`src/rtl/exc_sequencer_pkg.sv`:
```
// Shared definitions for the exception sequencer: ExcCode values, the default
// exception entry vector, the drain watchdog default and the FSM state type.
package exc_sequencer_pkg;

  localparam logic [4:0] EXC_INT  = 5'h00;
  localparam logic [4:0] EXC_ADEL = 5'h04;
  localparam logic [4:0] EXC_ADES = 5'h05;
  localparam logic [4:0] EXC_SYS  = 5'h08;
  localparam logic [4:0] EXC_RI   = 5'h0a;
  localparam logic [4:0] EXC_OV   = 5'h0c;
  localparam logic [4:0] EXC_NONE = 5'h10;
  localparam logic [4:0] EXC_ERET = 5'h11;

  localparam logic [31:0] EXC_VECTOR_DEFAULT    = 32'hbfc00380;
  localparam int          DRAIN_TIMEOUT_DEFAULT = 64;

  typedef enum logic [1:0] {
    ST_IDLE     = 2'd0,
    ST_COMMIT   = 2'd1,
    ST_DRAIN    = 2'd2,
    ST_REDIRECT = 2'd3
  } seq_state_t;

  // A way carries an event only when its code is something other than "none".
  function automatic logic is_event_code(input logic [4:0] code);
    return code != EXC_NONE;
  endfunction

endpackage

```
`src/rtl/exc_way_prio.sv`:
```
// Combinational event picker for the two EX-stage ways.
// Priority: pending interrupt > way0 exception > way1 exception. An interrupt
// rides on the oldest valid way; with no valid way it simply waits.
module exc_way_prio
  import exc_sequencer_pkg::*;
(
  input  logic        int_pending,
  input  logic [1:0]  ex_valid,
  input  logic [9:0]  ex_exc_code,
  input  logic [63:0] ex_pc,
  input  logic [1:0]  ex_in_delay,
  output logic        sel_valid,
  output logic        sel_way,
  output logic [4:0]  sel_code,
  output logic [31:0] sel_pc,
  output logic        sel_bd
);

  logic way0_hit;
  logic way1_hit;

  assign way0_hit = ex_valid[0] && is_event_code(ex_exc_code[4:0]);
  assign way1_hit = ex_valid[1] && is_event_code(ex_exc_code[9:5]);

  // Pick the highest-priority event and carry along its PC and delay-slot flag.
  always_comb begin
    sel_valid = 1'b0;
    sel_way   = 1'b0;
    sel_code  = EXC_NONE;
    sel_pc    = 32'h0;
    sel_bd    = 1'b0;
    if (int_pending && ex_valid[0]) begin
      sel_valid = 1'b1;
      sel_way   = 1'b0;
      sel_code  = EXC_INT;
      sel_pc    = ex_pc[31:0];
      sel_bd    = ex_in_delay[0];
    end else if (int_pending && ex_valid[1]) begin
      sel_valid = 1'b1;
      sel_way   = 1'b1;
      sel_code  = EXC_INT;
      sel_pc    = ex_pc[63:32];
      sel_bd    = ex_in_delay[1];
    end else if (way0_hit) begin
      sel_valid = 1'b1;
      sel_way   = 1'b0;
      sel_code  = ex_exc_code[4:0];
      sel_pc    = ex_pc[31:0];
      sel_bd    = ex_in_delay[0];
    end else if (way1_hit) begin
      sel_valid = 1'b1;
      sel_way   = 1'b1;
      sel_code  = ex_exc_code[9:5];
      sel_pc    = ex_pc[63:32];
      sel_bd    = ex_in_delay[1];
    end
  end

endmodule

```
`src/rtl/exc_sequencer.sv`:
```
// Exception / interrupt / ERET sequencer in front of CP0.
// IDLE -> COMMIT -> DRAIN -> REDIRECT -> IDLE: latch one event, strobe CP0 once,
// wait for the pipeline to drain, then hand the redirect PC to IF.
// Optional drain watchdog: define EXC_SEQ_DRAIN_TIMEOUT_EN.
module exc_sequencer
  import exc_sequencer_pkg::*;
#(
  parameter logic [31:0] EXC_VECTOR    = EXC_VECTOR_DEFAULT,
  parameter int          DRAIN_TIMEOUT = DRAIN_TIMEOUT_DEFAULT
) (
  input  logic        clk,
  input  logic        rst,
  input  logic        int_pending,
  input  logic [1:0]  ex_valid,
  input  logic [9:0]  ex_exc_code,
  input  logic [63:0] ex_pc,
  input  logic [1:0]  ex_in_delay,
  input  logic [31:0] epc_i,
  input  logic        pipe_empty,
  input  logic        if_ready,
  output logic        commit_valid,
  output logic [4:0]  commit_code,
  output logic [31:0] commit_pc,
  output logic        commit_bd,
  output logic        flush_all,
  output logic        flush_icache,
  output logic        issue_stall,
  output logic        redirect_valid,
  output logic [31:0] redirect_pc,
  output logic        drain_timeout
);

  seq_state_t  state_q;
  seq_state_t  state_d;
  logic        latch_en;
  logic [31:0] target_d;

  logic        sel_valid;
  logic        sel_way;
  logic [4:0]  sel_code;
  logic [31:0] sel_pc;
  logic        sel_bd;

  logic [4:0]  evt_code_q;
  logic [31:0] evt_pc_q;
  logic        evt_bd_q;
  logic        evt_way_q;
  logic [31:0] redirect_pc_q;
  logic        flush_icache_q;

  // The latched way is kept for debug visibility; nothing downstream needs it.
  logic        unused_evt_way;
  assign unused_evt_way = evt_way_q;

  exc_way_prio u_prio (
    .int_pending (int_pending),
    .ex_valid    (ex_valid),
    .ex_exc_code (ex_exc_code),
    .ex_pc       (ex_pc),
    .ex_in_delay (ex_in_delay),
    .sel_valid   (sel_valid),
    .sel_way     (sel_way),
    .sel_code    (sel_code),
    .sel_pc      (sel_pc),
    .sel_bd      (sel_bd)
  );

`ifdef EXC_SEQ_DRAIN_TIMEOUT_EN
  logic [7:0] drain_cnt_q;
  logic       timeout_hit;
  logic       drain_timeout_q;
`else
  localparam int unused_drain_timeout = DRAIN_TIMEOUT;
`endif

  // Next-state and output decode; the ERET alignment check happens in COMMIT.
  always_comb begin
    state_d        = state_q;
    latch_en       = 1'b0;
    flush_all      = 1'b0;
    commit_valid   = 1'b0;
    commit_code    = 5'h0;
    commit_pc      = 32'h0;
    commit_bd      = 1'b0;
    issue_stall    = 1'b1;
    redirect_valid = 1'b0;
    target_d       = EXC_VECTOR;
`ifdef EXC_SEQ_DRAIN_TIMEOUT_EN
    timeout_hit    = 1'b0;
`endif
    case (state_q)
      ST_IDLE: begin
        issue_stall = 1'b0;
        if (sel_valid) begin
          latch_en  = 1'b1;
          flush_all = 1'b1;
          state_d   = ST_COMMIT;
        end
      end
      ST_COMMIT: begin
        commit_valid = 1'b1;
        commit_pc    = evt_pc_q;
        commit_bd    = evt_bd_q;
        if (evt_code_q == EXC_ERET && epc_i[1:0] != 2'b00) begin
          commit_code = EXC_ADEL;
          target_d    = EXC_VECTOR;
        end else if (evt_code_q == EXC_ERET) begin
          commit_code = EXC_ERET;
          target_d    = epc_i;
        end else begin
          commit_code = evt_code_q;
          target_d    = EXC_VECTOR;
        end
        state_d = ST_DRAIN;
      end
      ST_DRAIN: begin
        if (pipe_empty) begin
          state_d = ST_REDIRECT;
        end
`ifdef EXC_SEQ_DRAIN_TIMEOUT_EN
        else if (drain_cnt_q == 8'(DRAIN_TIMEOUT - 1)) begin
          timeout_hit = 1'b1;
          state_d     = ST_REDIRECT;
        end
`endif
      end
      ST_REDIRECT: begin
        redirect_valid = 1'b1;
        if (if_ready) begin
          state_d = ST_IDLE;
        end
      end
      default: state_d = ST_IDLE;
    endcase
  end

  // State register; reset drops any sequence in flight straight back to IDLE.
  always_ff @(posedge clk or posedge rst) begin
    if (rst) begin
      state_q <= ST_IDLE;
    end else begin
      state_q <= state_d;
    end
  end

  // Capture the picked event when IDLE accepts it; later ex_* changes are ignored.
  always_ff @(posedge clk or posedge rst) begin
    if (rst) begin
      evt_code_q <= 5'h0;
      evt_pc_q   <= 32'h0;
      evt_bd_q   <= 1'b0;
      evt_way_q  <= 1'b0;
    end else if (latch_en) begin
      evt_code_q <= sel_code;
      evt_pc_q   <= sel_pc;
      evt_bd_q   <= sel_bd;
      evt_way_q  <= sel_way;
    end
  end

  // Redirect target is frozen in COMMIT so it stays stable through the handshake.
  always_ff @(posedge clk or posedge rst) begin
    if (rst) begin
      redirect_pc_q <= 32'h0;
    end else if (state_q == ST_COMMIT) begin
      redirect_pc_q <= target_d;
    end
  end

  // I-cache flush follows the pipeline flush one cycle later.
  always_ff @(posedge clk or posedge rst) begin
    if (rst) begin
      flush_icache_q <= 1'b0;
    end else begin
      flush_icache_q <= flush_all;
    end
  end

`ifdef EXC_SEQ_DRAIN_TIMEOUT_EN
  // Watchdog counter runs only while draining and restarts on every new drain.
  always_ff @(posedge clk or posedge rst) begin
    if (rst) begin
      drain_cnt_q <= 8'h0;
    end else if (state_q == ST_DRAIN) begin
      drain_cnt_q <= drain_cnt_q + 8'd1;
    end else begin
      drain_cnt_q <= 8'h0;
    end
  end

  // Sticky timeout flag, cleared only by reset.
  always_ff @(posedge clk or posedge rst) begin
    if (rst) begin
      drain_timeout_q <= 1'b0;
    end else if (timeout_hit) begin
      drain_timeout_q <= 1'b1;
    end
  end

  assign drain_timeout = drain_timeout_q;
`else
  assign drain_timeout = 1'b0;
`endif

  assign redirect_pc  = redirect_pc_q;
  assign flush_icache = flush_icache_q;

endmodule
```
`config.mk`:
```
export PLATFORM = asap7
export DESIGN_NAME = exc_sequencer
export DESIGN_NICKNAME = d
export VERILOG_FILES = /design/src/rtl/exc_sequencer_pkg.sv /design/src/rtl/exc_way_prio.sv /design/src/rtl/exc_sequencer.sv
export SDC_FILE = /design/constraint.sdc
export NUM_CORES = 1
export LEC_CHECK = 0
export BUFFER_PORTS_ARGS = -buffer_cell BUFx2_ASAP7_75t_R
export CAP_MARGIN = 20
export CORE_MARGIN = 1
export CORE_UTILIZATION = 40
export CORNER = BC
export DETAILED_ROUTE_END_ITERATION = 16
export GPL_TIMING_DRIVEN = 1
export PLACE_DENSITY = 0.72
export SLEW_MARGIN = 40
export SYNTH_ARGS = -nofsm -noshare
export SYNTH_HDL_FRONTEND = slang
export SYNTH_SLANG_ARGS = --single-unit
```
`constraint.sdc`:
```
# times in ps, capacitances in fF
create_clock -name clk -period 180 [get_ports clk]
set_input_delay 36 -clock clk [delete_from_list [all_inputs] [get_ports clk]]
set_output_delay 36 -clock clk [all_outputs]
set_load 5 [all_outputs]
```
=== Yosys cells after proc, flatten, opt, wreduce, memory -nomap -nowiden ===
Index checks and enable logic that the tools add are counted.

* Output and inout port bits: 76
* Word-level logic and storage cells: 55
* Register bits: 73

* Muxes and demuxes: 32
* Reductions and logical operators: 8
* Equal/unequal tests: 9

{| class="wikitable"
|+ Operators with widths
! operator !! count
|-
| two-way mux 32 bit || 7
|-
| two-way mux 5 bit || 7
|-
| two-way mux 1 bit || 14
|-
| inequality test 5 bit, second input constant || 2
|-
| case mux 2 bit (4 select lines) || 1
|-
| two-way mux 2 bit || 3
|-
| inequality test 2 bit, second input constant || 3
|-
| equality test 5 bit, second input constant || 1
|-
| logical AND 1 bit || 5
|-
| equality test 2 bit, second input constant || 2
|-
| AND reduction 3 bit || 1
|-
| equality test 2 x 1 -> 1 bit, second input constant || 1
|-
| logical NOT 2 bit || 1
|-
| nonzero test 2 bit || 1
|}

=== Longest topological paths before layout ===
Gate-level depths: netlist (run 1).

* Word-level depth: 8
* Depth in mapped cells: 8
* Depth with buffers taken out: 5

=== By module ===
From an unflattened synthesis (run 1), not the netlist that was laid out.

* Cell total of the unflattened synthesis: 383
* Area total of the unflattened synthesis: 57.591 um^2

{| class="wikitable"
|+ Modules (own cells, without submodules)
! module !! area each (um^2) !! sequential area each (um^2) !! instances !! cells each
|-
| exc_sequencer || 48.814 || 26.915 || 1 || 309
|-
| exc_way_prio || 8.777 || 0.000 || 1 || 74
|}

=== Worst setup path before layout (run 1) ===
Ideal clock, no wire load.

* Kind: register to register
* From: register state_q[1]
* To: register evt_code_q[0]
* Arrival time: 178.1 ps
* Clock period less this slack: 192.8 ps
* Library setup time: 14.7 ps
* Path buffers: 2
* Setup slack: -12.8 ps
* Cell stages (with the launch flop): 7
* Cells stage by stage: DFFASRHQNx1 -> NAND2x1 -> AO31x2 -> BUFx6f -> BUFx3 -> AO21x1 -> OA21x2

* Cells in the longest elaborated chain, start to end: 2

{| class="wikitable"
|+ Ends and longest elaborated chain
! item !! RTL line !! RTL
|-
| start, declared || exc_sequencer.sv:33 || <nowiki>seq_state_t state_q;</nowiki>
|-
| start signal, assigned || exc_sequencer.sv:142 || <nowiki>state_q <= state_d;</nowiki>
|-
| logical NOT 2 bit || exc_sequencer.sv:91 || <nowiki>case (state_q)</nowiki>
|-
| two-way mux 1 bit || exc_sequencer.sv:91 ||
|-
| end signal, assigned || exc_sequencer.sv:154 || <nowiki>evt_code_q <= sel_code;</nowiki>
|-
| end, declared || exc_sequencer.sv:44 || <nowiki>logic [4:0] evt_code_q;</nowiki>
|}

No other way between the ends.
A chain may end at the register's enable or synchronous reset.

=== Final worst setup path (run 1) ===
* From: register state_q[1]
* To: output port commit_code[2]

* Cells in the longest elaborated chain, start to end: 2

{| class="wikitable"
|+ Ends and longest elaborated chain
! item !! RTL line !! RTL
|-
| equality test 2 x 1 -> 1 bit || exc_sequencer.sv:91 ||
|-
| two-way mux 5 bit || exc_sequencer.sv:91 ||
|-
| end, declared || exc_sequencer.sv:22 || <nowiki>output logic [4:0] commit_code,</nowiki>
|}

No other way between the ends.

==> run_results.csv, run 1 <==
group,metric,value,unit
run_status,status,"finished, violations left",
run_status,violations,"setup timing",
critical_path,arrival,186,ps
final_layout,nets,807,
sta,fin_setup_tns,-1788,ps
pwr,power_density,36900,nW/um^2
die,die_area,187,sq um
sta,slew_viol_final,0,
sta,fmax,4.50,GHz
die,core_area,132,sq um
sta,tightest_slew,48.7,ps
place,port_buffers,187,
synthesis,synth_area,54.6,sq um
final_layout,utilization,65.7,%
pwr,p_comb_share,52.2,%
global_route,grt_max_degree,31,
clock_network,cts_buffer_depth,2,
final_layout,n_antenna_cell,0,
clock_network,h-tree-depth,3,
final_layout,layout-drive-gt1-share,53.1,%
pwr,cellInternalPower,0.00200,W
synthesis,yosysTopAreaCell,"DFFASRHQNx1",
min_path,min_path_type,"in -> reg",
sta,setup_viol,78,
critical_path,crit_fanout,8,
pwr,clockPowerShare,16.5,%
routing,m3_wirelength,741,microns
pwr,p_leak,49.0,nW
synthesis,yosysUniqueCellTypes,28,
pwr,power_switching_share,37.3,%
die,ios,191,
clock_network,root_buffer,"BUFx4",
critical_path,reg2reg_depth,8,
critical_path,crit_required,144,ps
min_path,whs_path_depth,3,
critical_path,start_kind,"register",
synthesis,ys_seq_elements,71,
routing,drt-total-wl,1.48,mm
pwr,ir_worst_vdd,9.39,mV
critical_path,timing_worst_setup_path_type,"reg -> out",
final_layout,layout_common_cells,"173 x BUFx2, 79 x INVx1, 71 x DFFASRHQNx1, 71 x TIEHIx1, 41 x BUFx3",
die,die_w,13.7,microns
sta,hold_viol_final,0,
final_layout,final_common_cell,"BUFx2",
sta,timing.final.crit_share,123,%
die,initial_core_util,41.5,%
synthesis,synthTopCellsByArea,"DFFASRHQNx1 49%, OA21x2 7.5%, INVx1 6.7%, AO221x1 6.4%, NOR2x1 6.1%",
clock_network,cts_tree,"built",
routing,ant_nets,0,
sta,period_needed,222,ps
routing,wl_m4,154,microns
synthesis,postSynthAreaPerCell,0.146,sq um
routing,dr.pass1.iters,3,
place,gp_congestion,0.567,
global_route,grt_pass1_vias,4847,
routing,vias,4846,
critical_path,cp-end-kind,"output port",
flow_run,cap_violations,0,
global_route,grt_overflow_total,0,
sta,fin_ws,-42.2,ps
synthesis,yosys_warnings,1,
routing,via_per_inst,6.20,
pwr,p_switching,0.00119,W
global_route,grt_usage,9.49,%
sta,slew_headroom,84.8,%
synthesis,synth_top_area_share,49.3,%
routing,dr.first_iter.drc_count,103,
pwr,pwr-share-seq,31.2,%
final_layout,multi_input_area,23.6,sq um
clock_network,path_clk_slew,17,ps
clock_network,cts_made_buffers,9,
clock_network,cts.sinks,71,
final_layout,fill_cells,663,
routing,wl_m2,472,microns
sta,rsz0062_at_grt,"true",
final_layout,ff_latch_area,26.9,sq um
place,dpl.hpwl,1.12,mm
die,die_y,13.7,microns
synthesis,synthCells,375,
global_route,grt_pass1_wl,2.31,mm
clock_network,clock_latency,46,ps
synthesis,seq_area_frac_synth,49.3,%
sta,skew,2.67,ps
routing,route.detailed.drc,0,
die,core.rowCount,42,
routing,route.detailed.wl_per_inst,1.90,microns
final_layout,syn2layout_area_growth,58.6,%
metrics by stage:
| stage | cells | cell area, sq um | setup slack [ps] | total power, W | hold WS [ps] |
|---|---|---|---|---|---|
| after floorplan | 447 | 60.6 | -2.51 | 0.00205 | 37.2 |
| after global placement | 720 | 76.7 | -14.5 | 0.00233 | 38.0 |
| after detailed placement | 720 | 76.7 | -16.9 | 0.00234 | 38.5 |
| after CTS | 766 | 85.1 | -40.8 | 0.00316 | 0.197 |
| after global routing | 781 | 86.5 | -48.6 | 0.00328 | 0.238 |
| final | 781 | 86.5 | -42.2 | 0.00319 | 2.40 |
cell families (layout without fill, tap and decap cells):
group	after synthesis	in the layout	share of synthesized area (%)
AO/OA/AOI/OAI	121	121	27.4
buffers and inverters	113	363	11.6
flip-flops	71	71	49.3
AND/OR/NAND/NOR	68	68	11.5
other	2	74	0.160
synth_stat cells (all sizes together):
library cell and count:
INV 84, DFFASRHQN 71, OA21 40, NOR2 38, BUF 29, AO221 26, AO22 18, AO21 14
AOI22 12, NAND2 12, AND3 10, AO32 4, AO31 3, NOR3 2, OAI21 2, AND2 1
AND4 1, AND5 1, AOI211 1, AOI21 1, NAND3 1, OR3 1, OR4 1, TIEHI 1
TIELO 1
worst paths after layout:
check / startpoint / endpoint / slack [ps]
min reg2reg: redirect_pc[8] / redirect_pc[8] / 39
min: epc_i[24] / redirect_pc[24] / 2
max: state_q[1] / commit_code[2] / -42
min in group asynchronous: rst / redirect_pc[30] / 10
max reg2reg: state_q[1] / evt_pc_q[13] / -10
max in group asynchronous: rst / redirect_pc[21] / 125
cell type report:
| type | instances | share of cell area, % |
|---|---|---|
| clock inverters | 2 | 0.202 |
| well taps | 84 | 2.83 |
| clock buffers | 14 | 2.41 |
| inverters | 84 | 4.35 |
| flip-flops and latches | 71 | 31.1 |
| repair buffers | 263 | 28.1 |
| multi-input cells | 189 | 27.2 |
| tie cells | 74 | 3.74 |
sequential cells by signal, summed over array words and instances (netlist names):
| name | flops |
|---|---|
| redirect_pc | 30 |
| evt_pc_q | 32 |
| evt_bd_q | 1 |
| evt_code_q | 5 |
| state_q | 2 |
| flush_icache | 1 |
metal layers:
metal	share of wire (%)	up-vias	track usage, %
M7	0	-	0
M6	0	0	0
M5	7.6	0	5.05
M4	10	119	3.68
M3	50	371	19.6
M2	32	2547	18.2
M1	-	1809	-
critical path, cell delays in order (launching register included):
cell,delay (ps)
DFFASRHQNx1,44
BUFx6f,17
NAND2x2,9
BUFx6f,18
BUFx12f,18
AOI21x1,8
BUFx3,17
power groups by stage:
| stage | registers, W | logic (W) | clock network (W) |
|---|---|---|---|
| after floorplan | 0.00101 | 0.00104 | 0 |
| after global placement | 0.00101 | 0.00132 | 0 |
| after detailed placement | 0.00101 | 0.00133 | 0 |
| after CTS | 0.000996 | 0.00163 | 0.000533 |
| after global routing | 0.00101 | 0.00173 | 0.000550 |
| final | 0.000997 | 0.00167 | 0.000528 |
repair_timing:
| action | CTS | global route |
|---|---|---|
| resized for setup | 123 | 10 |
| hold buffers | 18 | 10 |
| hold endpoints to repair | 28 | 10 |
| setup endpoints to repair | 42 | 97 |
| pin swaps | 3 | 1 |
| setup buffers | 10 | 7 |
| gates cloned | 2 | 1 |
(Power assumes the default switching activity.)
==> run 2: changes to the inputs <==
--- a/config.mk
+++ b/config.mk
@@ -12,7 +12,7 @@
 export CORNER = BC
 export DETAILED_ROUTE_END_ITERATION = 16
 export GPL_TIMING_DRIVEN = 1
-export PLACE_DENSITY = 0.72
+export PLACE_DENSITY = 0.7
 export SLEW_MARGIN = 40
 export SYNTH_ARGS = -nofsm -noshare
 export SYNTH_HDL_FRONTEND = slang
==> constraint.sdc (replaced) <==
# times in ps, capacitances in fF
create_clock -name clk -period 260 [get_ports clk]
set_input_delay 52 -clock clk [delete_from_list [all_inputs] [get_ports clk]]
set_output_delay 52 -clock clk [all_outputs]
set_load 5 [all_outputs]
==> run 2 against run 1 <==
  * The flow now finishes without violations
  * Count of clock-buffer cells in the layout shrank 2
  * Highest routed layer unchanged
  * Flip-flop and latch count is the same
  * Cell count shrank 7.9%
  * Clock skew shrank 0.14 ps
  * Sequential power shrank 34%
  * Hold slack gained 13 ps
  * Wire length shrank 10%
  * Critical path type unchanged
==> run_results.csv, run 2 (synthesized netlist as in run 1, its figures left out) <==
group,metric,value,unit
final_layout,largest_register_ffs,32,
final_layout,top_register,"evt_pc_q",
routing,via_per_inst,6.26,
die,die_w,13.7,microns
routing,wl_m4,113,microns
critical_path,r2r_start,"state_q[0]",
critical_path,reg2reg_slack,53,ps
clock_network,cts_buffer_depth,2,
clock_network,cts_made_buffers,9,
pwr,p_leak,35.3,nW
sta,fmax,4.04,GHz
clock_network,clock_latency,45,ps
clock_network,cts.sinks,71,
critical_path,crit_start,"state_q[1]",
critical_path,timing_worst_setup_path_type,"reg -> out",
die,die_area,187,sq um
sta,fin_ws,12.6,ps
die,core_area,132,sq um
pwr,power,0.00174,W
sta,tightest_slew,77.8,ps
routing,vias,4504,
routing,dr.first_iter.drc_count,167,
pwr,ir_worst_vdd,7.70,mV
routing,drt-total-wl,1.33,mm
global_route,grt_pass1_vias,4284,
sta,hold_viol_final,0,
die,ios,191,
place,gp_congestion,0.558,
critical_path,crit_required,208,ps
pwr,power_density,23400,nW/um^2
clock_network,cts_tree,"built",
die,initial_core_util,41.5,%
clock_network,h-tree-depth,3,
routing,m3_wirelength,589,microns
final_layout,nets,745,
sta,slew_viol_final,0,
routing,route.detailed.drc,0,
critical_path,reg2reg_depth,6,
global_route,grt_pass1_wl,2.12,mm
place,pre_cts_ws,28.8,ps
clock_network,root_buffer,"BUFx4",
routing,ant_nets,0,
place,dpl.hpwl,1.05,mm
critical_path,arrival,195,ps
routing,dr.pass1.iters,3,
place,port_buffers,187,
sta,timing.final.crit_share,95.1,%
routing,wl_m2,490,microns
die,die_y,13.7,microns
flow_run,cap_violations,0,
global_route,grt_max_degree,33,
final_layout,layout_common_cells,"188 x BUFx2, 82 x INVx1, 71 x DFFASRHQNx1, 71 x TIEHIx1, 40 x OA21x2",
critical_path,crit_fanout,8,
min_path,min_path_type,"in -> async",
sta,holdWs,15.0,ps
final_layout,syn2layout_area_growth,36.1,%
final_layout,layout-drive-gt1-share,42.0,%
global_route,grt_usage,8.68,%
sta,slew_headroom,75.7,%
sta,rsz0062_at_grt,"false",
final_layout,final_common_cell,"BUFx2",
sta,setup_viol,0,
clock_network,path_clk_slew,18,ps
run_status,status,"complete, no violations",
sta,fin_setup_tns,0,ps
die,core.rowCount,42,
critical_path,reg2reg_to,"redirect_pc[14]",
sta,skew,2.53,ps
critical_path,critPathCapture,"commit_bd",
critical_path,cp-end-kind,"output port",
clock_network,ctsHoldBuffers,0,
global_route,grt_overflow_total,0,
routing,route.detailed.wl_per_inst,1.85,microns
sta,period_needed,247,ps
final_layout,n_antenna_cell,0,
critical_path,start_kind,"register",
==> run 2: cell count changes in the layout (fill, tap and decap cells not counted), sizes merged <==
cell  change
BUF      -64
INV       +2
==> run 2: worst min-delay path by stage <==
stage	startpoint	endpoint	slack [ps]	depth (start not counted)
floorplan	redirect_pc[22]	redirect_pc[22]	37	1
global placement	redirect_pc[9]	redirect_pc[9]	38	1
detailed placement	redirect_pc[28]	redirect_pc[28]	39	1
CTS	rst	redirect_pc[20]	14	2
global route	epc_i[4]	redirect_pc[4]	13	2
finish	rst	redirect_pc[20]	15	2
==> run 2: where the power goes <==
group	switching, W	total, W	internal, W
Sequential	0.000102	0.000656	0.000555
Combinational	0.000435	0.000801	0.000366
Clock	0.000150	0.000281	0.000131
Total	0.000686	0.00174	0.00105
==> run 2: stage by stage <==
step,std cells,area (sq um),utilization [%]
finish,719,74.3,56.4
global route,719,74.3,56.4
CTS,719,74.3,56.4
detailed placement,701,72.4,55.0
global placement,701,72.4,55.0
floorplan,447,57.7,-
==> run 2: critical path, stage by stage, from the launching register on <==
cell and delay, ps:
DFFASRHQNx1 60, NAND2x2 29, BUFx3 27, NOR2x1 10
BUFx2 21
==> run 2: final cells by class <==
type	count	area, sq um
tie cells	74	3.24
fillers	736	57.4
inverters	84	3.70
flip-flops and latches	71	26.9
well taps	84	2.45
repair buffers	201	15.0
clock buffers	12	1.34
multi-input cells	189	21.3
clock inverters	4	0.335
==> run 2: timing repair <==
item / CTS / global route
setup buffers: 2 / 0
pin swaps: 1 / 1
endpoints found under the setup margin: 29 / 14
gates resized for setup: 0 / 1
==> run 2: per-layer routing <==
layer	share of wire (%)	track usage (%)	vias to the layer above
M1	-	-	1685
M2	37	19.1	2356
M3	44	15.4	327
M4	8.5	2.68	136
M5	10	6.03	0
M6	0	0	0
M7	0	0	-
==> run 3: changes to the inputs <==
--- a/config.mk
+++ b/config.mk
@@ -13,6 +13,7 @@
 export DETAILED_ROUTE_END_ITERATION = 16
 export GPL_TIMING_DRIVEN = 1
 export PLACE_DENSITY = 0.7
+export RECOVER_POWER = 50
 export SLEW_MARGIN = 40
 export SYNTH_ARGS = -nofsm -noshare
 export SYNTH_HDL_FRONTEND = slang
==> run 3 against run 2 <==
  * Sequential power hardly changed
  * Global-route usage stayed put
  * Power hardly changed
  * Core utilization is 0.077 points lower
  * Count of clock-buffer cells in the layout stayed put
  * Design area is 0.14% lower
  * Fmax hardly changed
  * Via count is 0.27% higher
  * Critical path type unchanged
  * Largest power group unchanged
  * Highest routed layer unchanged
==> run_results.csv, run 3 (synthesized netlist as in run 1, its figures left out) <==
group,metric,value,unit
clock_network,root_buffer,"BUFx4",
clock_network,clock_latency,45,ps
sta,hold_viol_final,0,
critical_path,crit_fanout,8,
global_route,grt_overflow_total,0,
pwr,p_leak,35.2,nW
critical_path,arrival,195,ps
run_status,status,"complete, no violations",
routing,vias,4516,
clock_network,h-tree-depth,3,
final_layout,fill_cells,740,
sta,slew_headroom,66.5,%
sta,timing.final.crit_share,95.1,%
sta,skew,2.55,ps
routing,route.detailed.wl_per_inst,1.84,microns
pwr,power_density,23400,nW/um^2
critical_path,cp-end-kind,"output port",
clock_network,cts_made_buffers,9,
die,die_w,13.7,microns
routing,dr.first_iter.drc_count,163,
die,die_area,187,sq um
final_layout,syn2layout_area_growth,36.0,%
routing,ant_nets,0,
place,dpl.hpwl,1.05,mm
sta,fin_ws,12.8,ps
pwr,power,0.00174,W
sta,rsz0062_at_grt,"false",
sta,setup_viol,0,
final_layout,final_common_cell,"BUFx2",
sta,fin_setup_tns,0,ps
min_path,holdPathEnd,"redirect_pc[31]",
global_route,grt_max_degree,33,
final_layout,n_antenna_cell,0,
final_layout,top_register,"evt_pc_q",
routing,wl_m2,485,microns
routing,m3_wirelength,585,microns
die,ios,191,
critical_path,reg2reg_slack,53,ps
sta,slew_viol_final,0,
min_path,min_path_type,"in -> reg",
critical_path,start_kind,"register",
sta,holdWs,15.7,ps
critical_path,crit_required,208,ps
final_layout,largest_register_ffs,32,
critical_path,timing_worst_setup_path_type,"reg -> out",
place,gp_congestion,0.558,
routing,via_per_inst,6.28,
clock_network,cts.sinks,71,
clock_network,cts_buffer_depth,2,
min_path,hold_start,"epc_i[31]",
die,die_y,13.7,microns
critical_path,crit_start,"state_q[1]",
die,core_area,132,sq um
flow_run,cap_violations,0,
critical_path,r2r_start,"state_q[0]",
routing,dr.pass1.iters,4,
routing,drt-total-wl,1.33,mm
final_layout,layout_common_cells,"190 x BUFx2, 83 x INVx1, 71 x DFFASRHQNx1, 71 x TIEHIx1, 40 x OA21x2",
routing,route.detailed.drc,0,
clock_network,cts_tree,"built",
place,pre_cts_ws,28.8,ps
global_route,grt_pass1_vias,4284,
final_layout,nets,745,
min_path,whs_path_depth,3,
critical_path,reg2reg_to,"redirect_pc[14]",
sta,fmax,4.05,GHz
global_route,grt_pass1_wl,2.12,mm
critical_path,reg2reg_depth,6,
die,core.rowCount,42,
sta,period_needed,247,ps
routing,wl_m4,117,microns
global_route,grt_usage,8.68,%
final_layout,layout-drive-gt1-share,41.9,%
die,initial_core_util,41.5,%
clock_network,path_clk_slew,18,ps
place,port_buffers,187,
sta,tightest_slew,107,ps
pwr,ir_worst_vdd,7.69,mV
run 3: what timing repair did:
item | 4_1_cts | 5_1_grt
setup buffers | 2 | 0
pin swaps | 1 | 1
hold buffers | 0 | 0
resized for setup | 0 | 1
setup endpoints to repair | 29 | 14
run 3: per-layer routing:
| layer | global-route usage, % | part of all wire [%] | vias to the layer above |
|---|---|---|---|
| M3 | 15.4 | 44 | 336 |
| M6 | 0 | 0 | 0 |
| M2 | 19.1 | 37 | 2365 |
| M1 | - | - | 1685 |
| M4 | 2.68 | 8.8 | 130 |
| M7 | 0 | 0 | - |
| M5 | 6.03 | 10 | 0 |
run 3: how the worst max path moves through the flow:
| stage | endpoint | slack, ps | depth (start not counted) |
|---|---|---|---|
| 2_1_floorplan | flush_all | 51 | 6 |
| 5_1_grt | commit_bd | 5 | 4 |
| 6_report | commit_bd | 13 | 4 |
| 4_1_cts | commit_bd | 6 | 5 |
| 3_3_place_gp | evt_pc_q[25] | 30 | 6 |
| 3_5_place_dp | evt_pc_q[25] | 29 | 6 |
run 3: where the power goes:
group / internal (W) / total [W] / switching (W)
Combinational: 0.000365 / 0.000800 / 0.000434
Sequential: 0.000555 / 0.000656 / 0.000101
Clock: 0.000131 / 0.000281 / 0.000150
Total: 0.00105 / 0.00174 / 0.000685
run 3: critical path, stage by stage (launching register included):
cell and delay (ps):
DFFASRHQNx1 60, NAND2x2 29, BUFx3 27, NOR2x1 10, BUFx2 21
run 3: final cells by class:
class	count	area, sq um	share of cell area, %
clock buffer	12	1.34	1.81
clock inverter	4	0.335	0.452
inverter	84	3.69	4.97
multi-input combinational	189	21.3	28.7
sequential	71	26.9	36.3
tap	84	2.45	3.30
tie	74	3.24	4.36
timing repair buffer	201	14.9	20.1
run 3: per-stage QoR:
stage                     utilization [%]  instances  cell area [sq um]
after floorplan                         -        447               57.7
after global placement               55.0        701               72.4
after detailed placement             55.0        701               72.4
after CTS                            56.4        719               74.3
after global routing                 56.4        719               74.2
final                                56.4        719               74.2
